--- src/rtl/uart_tx_engine.sv ---
// UART transmit datapath: TX FIFO feeding a 5-8 bit framer with parity, 1/1.5/2 stop, 16x/13x oversample, break and loopback.
// Latency: THR write to start bit on the line is 2 cycles, all outputs registered; backpressure: none, a write to a full FIFO is dropped and pulses tx_ovf_out.
module uart_tx_engine #(
    parameter int FIFO_DEPTH = 16,
    parameter int OSR_STD    = 16,
    parameter int OSR_ALT    = 13
) (
    input  logic                        apb_clk_in,
    input  logic                        apb_rstn_in,
    input  logic                        bclk_tick_in,
    input  logic                        thr_wr_in,
    input  logic [7:0]                  thr_data_in,
    input  logic                        fifo_en_in,
    input  logic                        txclr_in,
    input  logic                        utrst_in,
    input  logic [1:0]                  wls_in,
    input  logic                        stb_in,
    input  logic                        pen_in,
    input  logic                        eps_in,
    input  logic                        sp_in,
    input  logic                        bc_in,
    input  logic                        osm_sel_in,
    input  logic                        loop_in,
    output logic                        txd_out,
    output logic                        loop_txd_out,
    output logic                        thre_out,
    output logic                        temt_out,
    output logic [$clog2(FIFO_DEPTH):0] fifo_level_out,
    output logic                        tx_ovf_out
);
    localparam int LVL_W   = $clog2(FIFO_DEPTH) + 1;
    localparam int PTR_W   = $clog2(FIFO_DEPTH);
    localparam int OSR_MAX = (OSR_STD > OSR_ALT) ? OSR_STD : OSR_ALT;
    localparam int CNT_W   = $clog2(2 * OSR_MAX + 1);
    localparam logic [LVL_W-1:0] DEPTH_LVL = LVL_W'(FIFO_DEPTH);
    localparam logic [CNT_W-1:0] OSR_STD_C = CNT_W'(OSR_STD);
    localparam logic [CNT_W-1:0] OSR_ALT_C = CNT_W'(OSR_ALT);

    typedef enum logic [2:0] {S_IDLE, S_START, S_DATA, S_PARITY, S_STOP} state_t;

    logic [7:0]       mem_q [FIFO_DEPTH];
    logic [PTR_W-1:0] wr_ptr_q, wr_ptr_d, rd_ptr_q, rd_ptr_d;
    logic [LVL_W-1:0] level_q, level_d;
    logic             fifo_en_prev_q;
    state_t           state_q, state_d;
    logic [CNT_W-1:0] cnt_q, cnt_d;
    logic [2:0]       bit_q, bit_d;
    logic [7:0]       sh_q, sh_d;
    logic             par_q, par_d;
    logic [1:0]       wls_q, wls_d;
    logic             stb_q, stb_d, pen_q, pen_d, osm_q, osm_d;
    logic             txd_q, txd_d, loop_q, loop_d;
    logic             thre_q, thre_d, temt_q, temt_d, ovf_q, ovf_d;
    logic             flush, full, push, pop, start_frame, bit_end, ser, active;
    logic [CNT_W-1:0] osr, bit_lim;
    logic [7:0]       pop_dat, pop_mask;

    // FIFO bookkeeping; a pop frees the slot a same-cycle write needs, so full+pop accepts the write
    always_comb begin
        flush    = txclr_in | ~utrst_in | (fifo_en_in != fifo_en_prev_q);
        full     = fifo_en_in ? (level_q == DEPTH_LVL) : (level_q != '0);
        push     = 1'b0;
        ovf_d    = 1'b0;
        wr_ptr_d = wr_ptr_q;
        rd_ptr_d = rd_ptr_q;
        level_d  = level_q;
        if (flush) begin
            wr_ptr_d = '0;
            rd_ptr_d = '0;
            level_d  = '0;
        end else begin
            if (thr_wr_in) begin
                if (full && !pop) ovf_d = 1'b1;
                else              push  = 1'b1;
            end
            if (push) wr_ptr_d = wr_ptr_q + PTR_W'(1);
            if (pop)  rd_ptr_d = rd_ptr_q + PTR_W'(1);
            case ({push, pop})
                2'b10:   level_d = level_q + LVL_W'(1);
                2'b01:   level_d = level_q - LVL_W'(1);
                default: level_d = level_q;
            endcase
        end
    end

    always_comb begin
        osr     = osm_q ? OSR_ALT_C : OSR_STD_C;
        bit_lim = osr;
        if (state_q == S_STOP && stb_q)
            bit_lim = (wls_q == 2'b00) ? (osr + (osr >> 1)) : (osr << 1);
        bit_end  = bclk_tick_in && (cnt_q == bit_lim - CNT_W'(1));
        pop_dat  = mem_q[rd_ptr_q];
        pop_mask = 8'hFF >> (2'd3 - wls_in);

        start_frame = 1'b0;
        state_d = state_q;
        cnt_d   = cnt_q;
        bit_d   = bit_q;
        sh_d    = sh_q;
        par_d   = par_q;
        wls_d   = wls_q;
        stb_d   = stb_q;
        pen_d   = pen_q;
        osm_d   = osm_q;

        if (bclk_tick_in && state_q != S_IDLE)
            cnt_d = bit_end ? '0 : cnt_q + CNT_W'(1);

        case (state_q)
            S_IDLE:   start_frame = (level_q != '0);
            S_START:  if (bit_end) begin
                          state_d = S_DATA;
                          bit_d   = '0;
                      end
            S_DATA:   if (bit_end) begin
                          sh_d = sh_q >> 1;
                          // last data bit index is wls+4
                          if (bit_q == {1'b1, wls_q}) state_d = pen_q ? S_PARITY : S_STOP;
                          else                        bit_d   = bit_q + 3'd1;
                      end
            S_PARITY: if (bit_end) state_d = S_STOP;
            S_STOP:   if (bit_end) begin
                          state_d     = S_IDLE;
                          start_frame = (level_q != '0);
                      end
            default:  state_d = S_IDLE;
        endcase

        if (!utrst_in) begin
            state_d     = S_IDLE;
            cnt_d       = '0;
            start_frame = 1'b0;
        end

        pop = start_frame;
        if (start_frame) begin
            state_d = S_START;
            cnt_d   = '0;
            bit_d   = '0;
            sh_d    = pop_dat;
            wls_d   = wls_in;
            stb_d   = stb_in;
            pen_d   = pen_in;
            osm_d   = osm_sel_in;
            par_d   = sp_in ? ~eps_in : ((^(pop_dat & pop_mask)) ^ ~eps_in);
        end

        case (state_d)
            S_START:  ser = 1'b0;
            S_DATA:   ser = sh_d[0];
            S_PARITY: ser = par_d;
            default:  ser = 1'b1;
        endcase
        active = utrst_in ? (ser & ~bc_in) : 1'b1;
        txd_d  = loop_in ? 1'b1 : active;
        loop_d = loop_in ? active : 1'b1;
    end

    always_comb begin
        thre_d = (level_d == '0);
        temt_d = (level_d == '0) && (state_d == S_IDLE);
    end

    always_ff @(posedge apb_clk_in or negedge apb_rstn_in) begin
        if (!apb_rstn_in) begin
            wr_ptr_q       <= '0;
            rd_ptr_q       <= '0;
            level_q        <= '0;
            fifo_en_prev_q <= 1'b1;
            state_q        <= S_IDLE;
            cnt_q          <= '0;
            bit_q          <= '0;
            sh_q           <= '0;
            par_q          <= 1'b0;
            wls_q          <= 2'b11;
            stb_q          <= 1'b0;
            pen_q          <= 1'b0;
            osm_q          <= 1'b0;
            txd_q          <= 1'b1;
            loop_q         <= 1'b1;
            thre_q         <= 1'b1;
            temt_q         <= 1'b1;
            ovf_q          <= 1'b0;
        end else begin
            wr_ptr_q       <= wr_ptr_d;
            rd_ptr_q       <= rd_ptr_d;
            level_q        <= level_d;
            fifo_en_prev_q <= fifo_en_in;
            state_q        <= state_d;
            cnt_q          <= cnt_d;
            bit_q          <= bit_d;
            sh_q           <= sh_d;
            par_q          <= par_d;
            wls_q          <= wls_d;
            stb_q          <= stb_d;
            pen_q          <= pen_d;
            osm_q          <= osm_d;
            txd_q          <= txd_d;
            loop_q         <= loop_d;
            thre_q         <= thre_d;
            temt_q         <= temt_d;
            ovf_q          <= ovf_d;
        end
    end

    always_ff @(posedge apb_clk_in) begin
        if (push) mem_q[wr_ptr_q] <= thr_data_in;
    end

    assign txd_out        = txd_q;
    assign loop_txd_out   = loop_q;
    assign thre_out       = thre_q;
    assign temt_out       = temt_q;
    assign fifo_level_out = level_q;
    assign tx_ovf_out     = ovf_q;

endmodule

--- config.mk ---
export PLATFORM = asap7
export DESIGN_NAME = uart_tx_engine
export DESIGN_NICKNAME = d
export VERILOG_FILES = /design/src/rtl/uart_tx_engine.sv
export SDC_FILE = /design/constraint.sdc
export NUM_CORES = 1
export LEC_CHECK = 0
export BUFFER_PORTS_ARGS = -buffer_cell BUFx2_ASAP7_75t_R
export CELL_PAD_IN_SITES_DETAIL_PLACEMENT = 1
export CELL_PAD_IN_SITES_GLOBAL_PLACEMENT = 2
export CORE_MARGIN = 1.2
export CORE_UTILIZATION = 42
export CORNER = WC
export DETAILED_ROUTE_END_ITERATION = 16
export GPL_ROUTABILITY_DRIVEN = 1
export GPL_TIMING_DRIVEN = 0
export PLACE_DENSITY = 0.81
export SYNTH_ARGS = -nofsm -noshare
export SYNTH_HDL_FRONTEND = slang
export SYNTH_SLANG_ARGS = --single-unit
--- constraint.sdc ---
# times in ps, capacitances in fF
create_clock -name apb_clk_in -period 760 [get_ports apb_clk_in]
set_clock_uncertainty 15 [all_clocks]
set_input_delay 152 -clock apb_clk_in [delete_from_list [all_inputs] [get_ports apb_clk_in]]
set_output_delay 152 -clock apb_clk_in [all_outputs]
set_load 3 [all_outputs]
==> summary.txt, run 1 <==
worst-path maximum fanout: 7
area fraction in compound gates after synthesis: 24.9%
Fin Setup TNS: 0 ps
FF+latch count, synth: 173
clock slew at reported path FFs: 25 ps
most frequent cells in the layout: NAND2x1 (190), DFFHQNx1 (128), OA21x2 (127)
core area: 322 um2
Max clock buf depth: 2
routing usage on M3: 20.8%
GR Layer Usage M2: 20.3%
RSZ-0062 raised after global routing: no
crit path cell chain: NAND2x1 -> OA21x2 -> OA33x2 -> OA31x2 -> OR3x1 -> BUFx2 -> FAx1 -> AND4x1 -> NAND2x1 -> OAI22x1 -> XNOR2x2 -> AO21x1 -> AND4x1
Clock Latency Late Sink: 131 ps
total CTS buffers: 17
Max IR drop VDD: 0.00144 V
Slew Limit Fails: 0
CP required: 840 ps
layer with the highest usage: M3
M4 Use GR: 1.41%
routed wire length per instance: 2.50 um
LEAKAGE: 2.06 uW
ANT cells: 0
DPL Wire Length: 2.45 mm
vias in the first global route: 8841
First DRT Iteration DRCs: 233
status: finished clean
Antenna Violating Nets Remaining: 0
CP Capture Type: flop
grt ovf: 0
synth-to-layout area growth: 10.9%
Fin. Hold Viols: 0
Mapped Cells: 1047
Die X: 20.5 um
Max Cap Violations: 0
I/O Pins: 34
pwr dens: 3430 nW/um2
Via density: 7.36
max incr delay on CP: 120 ps
total global-route track usage: 9.28%
sequential area share after synthesis: 39.4%
first-pass GRT wire length: 4.91 mm
largest net degree at the start of global routing: 19
Arrival @ worst endpoint: 815 ps
CP max-delay cell: DFFASRHQNx1
Die Height: 20.5 um
biggest area consumer among synthesized cells: DFFHQNx1
clock sink count: 173
share of layout cells above drive strength 1: 37.0%
final setup violation count: 0
largest cells by area after synthesis: DFFHQNx1 (27%), DFFASRHQNx1 (12%), NAND2x1 (12%)
synth unique cells: 43
Tightest Pin Transition: 159 ps
synthesized-area fraction occupied by adder cells: 0.148%
Resized cells post-CTS: 0
Tmin final: 736 ps
area fraction of the dominant cell type after synthesis: 27.0%
Starting Density: 42.8%
gpl congestion: 0.575
most common cell after layout, fill and taps aside: NAND2x1
drt first pass iters: 4
drt drc: 0
Cell Rows: 66
Max Clk Rate: 1360 MHz
Avg Inst Size Synth: 0.132 um2
Rel. slew slack: 50.2%
# nets final: 1172
die area: 422 um2
setup ws final: 24.3 ps
main combinational cell family by area after synthesis: compound AO/OA/AOI/OAI gates
Post-Synthesis Cell Area: 138 um2
H-Tree Depth: 4
crit path launch type: flop
Simple-Gate Fraction of Synth Area: 24.5%
CTS root buf: BUFx4
number of port buffers: 32
detailed-route via count: 9512
critical path class: flop to flop
wirelength, routed: 3.23 mm
worst slack at placement: 26.0 ps
xor/xnor share of the synthesized area: 1.86%
CTS tree: built
yosys warns: 1
Hold Crit Class: input pin to flop
post-route clock period utilization: 96.8%
per-stage QoR:
step / util [%] / std cells / power [uW] / hold slack [ps] / area, um2
after floorplan: - / 1091 / 302 / 68.8 / 140
after global placement: 45.4 / 1255 / 315 / 71.3 / 146
after detailed placement: 45.5 / 1257 / 317 / 71.4 / 147
after CTS: 47.5 / 1289 / 526 / 14.3 / 153
after global routing: 47.5 / 1292 / 538 / 9.41 / 153
final: 47.5 / 1292 / 525 / 18.1 / 153
layout make-up:
class	instances	area, um2
fillers	2133	169
multi-input cells	692	71.0
flip-flops and latches	173	54.4
plain buffers	82	8.37
clock buffers	27	5.96
inverters	99	4.33
well taps	132	3.85
repair buffers	37	3.02
tie cells	45	1.97
clock inverters	5	0.365
cell usage after synthesis:
cell           n
DFFHQNx1     128
NOR2x1        28
OA33x2         7
AO221x1        6
AND4x2         1
AO33x2         1
INVx1         99
BUFx6f         9
AOI221x1       1
AND2x2        44
BUFx12f        7
AO22x1         4
OR3x1         30
AND5x1         1
OR2x2          7
BUFx2         48
BUFx3         13
AOI211x1       2
OR5x1          4
OAI21x1        8
OA211x2       58
FAx1           1
XNOR2x2       12
OA21x2       127
AND3x1        27
AO32x1         1
XOR2x2         4
AO211x2        5
DFFASRHQNx1   45
TIEHIx1        1
AOI21x1       11
OAI22x1        5
OA31x2         4
AND2x4         1
OR4x1         14
OA22x2         2
NAND2x1      190
NOR3x1         6
BUFx4f         5
AO31x2         5
NAND3x1        4
AND4x1        14
AO21x1        57
metal layers:
metal  wire (um)  share of wire [%]
M4           125                3.9
M6             0                  0
M7             0                  0
M5            55                1.7
M2          1340                 42
M3          1710                 53
logic make-up after synthesis:
| family | after synthesis |
|---|---|
| other cells | 1 |
| fa+ha+maj | 1 |
| xor+xnor | 16 |
| compound gates | 304 |
| flops | 173 |
| simple gates | 371 |
| buf+inv | 181 |
timing repair:
item | 4_1_cts | 5_1_grt
hold buffers | 0 | 0
hold endpoints to repair | 0 | 0
endpoints found under the setup margin | 0 | 1
setup buffers | 0 | 3
worst paths after layout:
path                                       from                     endpoint  slack [ps]  depth (start not counted)
max                        state_q[1]$_DFF_PN0_           temt_out$_DFF_PN1_          24                         13
min                                  fifo_en_in     fifo_en_prev_q$_DFF_PN1_          18                          1
min in group asynchronous           apb_rstn_in  fifo_level_out[0]$_DFF_PN0_          20                          1
max reg2reg                state_q[1]$_DFF_PN0_           temt_out$_DFF_PN1_          24                         13
min reg2reg                 sh_q[7]$_DFFE_PN0P_          sh_q[7]$_DFFE_PN0P_          73                          1
max in group asynchronous           apb_rstn_in     fifo_en_prev_q$_DFF_PN1_         583                          2
power by group:
group          total (uW)  switching (uW)  leakage [uW]  internal (uW)
clock network         213            80.9         0.130            132
registers             228            10.6         0.523            217
logic                84.3            39.3          1.40           43.5
total                 525             131          2.06            392
registers in the layout, indices dropped and copies added, names as in the netlist, 2 cells and up:
name,count
wls_q,2
wr_ptr_q,4
state_q,3
rd_ptr_q,4
mem_q,128
bit_q,3
sh_q,8
cnt_q,6
fifo_level_out,5
worst max-delay path: cells and delay by family, from the launching register on:
family / cells / cell delay (ps)
adders and majority gates: 1 / 52
xor gates and xnor gates: 1 / 43
DFF: 1 / 120
and+or+nand+nor: 5 / 220
AOI/OAI and AO/OA: 5 / 212
buffers and inverters: 1 / 39
No activity file was read; power rests on OpenSTA's default activity.
==> inputs of run 2 (changes only) <==
==> config.mk (replaced) <==
export PLATFORM = asap7
export DESIGN_NAME = uart_tx_engine
export DESIGN_NICKNAME = d
export VERILOG_FILES = /design/src/rtl/uart_tx_engine.sv
export SDC_FILE = /design/constraint.sdc
export NUM_CORES = 1
export LEC_CHECK = 0
export CELL_PAD_IN_SITES_DETAIL_PLACEMENT = 1
export CELL_PAD_IN_SITES_GLOBAL_PLACEMENT = 2
export CORE_UTILIZATION = 43
export CORNER = WC
export DETAILED_ROUTE_END_ITERATION = 16
export DONT_BUFFER_PORTS = 1
export GPL_ROUTABILITY_DRIVEN = 1
export GPL_TIMING_DRIVEN = 0
export PLACE_DENSITY = 0.82
export SYNTH_ARGS = -nofsm -noshare
export SYNTH_HDL_FRONTEND = slang
export SYNTH_SLANG_ARGS = --single-unit
==> summary.txt, run 2 (same netlist as run 1, synthesis figures left out) <==
Max Cap Violations: 0 (unchanged)
largest net degree at the start of global routing: 46 (+27)
most common cell after layout, fill and taps aside: NAND2x1
total power: 514 uW (-2.1%)
Largest register FFs: 128 (unchanged)
drt drc: 0 (unchanged)
RSZ-0062 raised after global routing: no
CP max-delay cell: DFFASRHQNx1
delay-heaviest family, CP: simple AND/OR/NAND/NOR gates
Die Height: 19.9 um (-3.0%)
ANT cells: 0 (unchanged)
Clock Latency Late Sink: 131 ps (about the same)
total CTS buffers: 17 (unchanged)
final setup violation count: 0 (unchanged)
Tightest Pin Transition: 153 ps (-5.85 ps)
DPL Wire Length: 2.43 mm (-0.64%)
pwr dens: 3400 nW/um2 (-0.86%)
post-route clock period utilization: 97.0% (+0.21 points)
first-pass GRT wire length: 4.84 mm (-1.4%)
Hold Crit Class: input pin to flop
drt first pass iters: 4 (unchanged)
number of port buffers: 0 (-100%)
R2R cell count: 13 (unchanged)
total global-route track usage: 10.1% (+0.84 points)
gpl congestion: 0.559 (-2.7%)
crit path launch type: flop
H-Tree Depth: 4 (unchanged)
First DRT Iteration DRCs: 247 (+6.0%)
clock sink count: 173 (unchanged)
Fin. Hold Viols: 0 (unchanged)
placed cells: 1223 (-2.7%)
Rel. slew slack: 52.1% (+1.8 points)
M2 Wirelength: 1.30 mm (-2.9%)
die area: 397 um2 (-5.9%)
Antenna Violating Nets Remaining: 0 (unchanged)
Starting Density: 43.4% (+0.52 points)
Most flops, register: mem_q
synth-to-layout area growth: 9.53%
top flop regs: mem_q x128, sh_q x8, cnt_q x6
Finished Layout Cells: 1265 (-2.1%)
DR WL M3: 1.71 mm (-0.12%)
Max IR drop VDD: 0.00137 V (-4.6%)
wirelength, routed: 3.22 mm (-0.28%)
max incr delay on CP: 119 ps (about the same)
Crit path depth: 13 (unchanged)
core area: 319 um2 (-1.2%)
CP Capture Type: flop
routed wl M4: 175 um (+40%)
CTS tree: built
Fin Setup TNS: 0 ps (unchanged)
worst-path maximum fanout: 7 (unchanged)
share of layout cells above drive strength 1: 35.5% (-1.5 points)
Via density: 7.45 (+1.3%)
vias in the first global route: 8792 (-0.55%)
crit path cell chain: NAND2x1 -> OA21x2 -> OA33x2 -> OA31x2 -> OR3x1 -> BUFx2 -> FAx1 -> AND4x1 -> NAND2x1 -> OAI22x1 -> XNOR2x2 -> AO21x1 -> AND4x1
fill cell count: 2064 (-3.2%)
status: finished clean
Cell Rows: 66 (unchanged)
Slew Limit Fails: 0 (unchanged)
critical path class: flop to flop
Hold Path Cell Cnt: 1 (unchanged)
CP Buf/Inv Count: 1 (unchanged)
LEAKAGE: 2.01 uW (-2.3%)
# nets final: 1145 (-2.3%)
CP required: 842 ps (+2 ps)
Core Util, Final: 47.5% (about the same)
Max Clk Rate: 1360 MHz (-0.22%)
clock slew at reported path FFs: 28 ps (+4 ps)
Max clock buf depth: 2 (unchanged)
CTS root buf: BUFx4
routed wire length per instance: 2.55 um (+1.9%)
Die X: 19.9 um (-3.0%)
most frequent cells in the layout: NAND2x1 (190), DFFHQNx1 (128), OA21x2 (127)
Tmin final: 737 ps (+1.60 ps)
grt ovf: 0 (unchanged)
Arrival @ worst endpoint: 819 ps (+4 ps)
detailed-route via count: 9430 (-0.86%)
I/O Pins: 34 (unchanged)
## run 2: layer usage
layer | vias to the layer above | track usage (%) | part of all wire, %
M1 | 3638 | - | -
M2 | 5451 | 22.4 | 40
M3 | 308 | 22.3 | 53
M4 | 33 | 2.51 | 5.4
M5 | 0 | 1.56 | 1.1
M6 | 0 | 0 | 0
M7 | - | 0 | 0
## run 2: worst paths after layout
kind	start	end	slack, ps
max in group asynchronous	apb_rstn_in	wls_q[0]$_DFFE_PN1P_	600
setup / recovery	state_q[0]$_DFF_PN0_	temt_out$_DFF_PN1_	23
hold / removal	thr_data_in[7]	mem_q[13][7]$_DFFE_PP_	11
hold reg to reg	sh_q[7]$_DFFE_PN0P_	sh_q[7]$_DFFE_PN0P_	73
setup reg to reg	state_q[0]$_DFF_PN0_	temt_out$_DFF_PN1_	23
min in group asynchronous	apb_rstn_in	fifo_level_out[0]$_DFF_PN0_	31
## run 2: final cells by class
class | instances | area, um2 | area share, %
multi-input cells | 692 | 71.0 | 46.9
flip-flops and latches | 173 | 54.4 | 35.9
plain buffers | 82 | 8.37 | 5.53
clock buffers | 23 | 4.97 | 3.29
inverters | 99 | 4.33 | 2.86
well taps | 132 | 3.85 | 2.54
tie cells | 45 | 1.97 | 1.30
clock inverters | 9 | 1.59 | 1.05
repair buffers | 10 | 0.831 | 0.549
## run 2: what timing repair did
| action | CTS | global route |
|---|---|---|
| hold endpoints to repair | 48 | 2 |
| endpoints found under the setup margin | 0 | 1 |
| hold buffers | 3 | 2 |
| setup buffers | 0 | 5 |
## run 2: metrics by stage
step | worst slack [ps] | hold WS, ps | area (um2)
final | 22.7 | 11.3 | 151
after global placement | 25.5 | 72.2 | 144
after detailed placement | 22.9 | 72.5 | 144
after global routing | 1.58 | 2.02 | 151
after CTS | 18.9 | 3.79 | 151
after floorplan | 75.4 | 68.8 | 140
## run 2: where the power goes
part / total [uW] / switching [uW] / internal, uW
sequential: 228 / 11.0 / 217
clock: 204 / 89.6 / 115
combinational: 81.6 / 37.8 / 42.4
total: 514 / 138 / 374
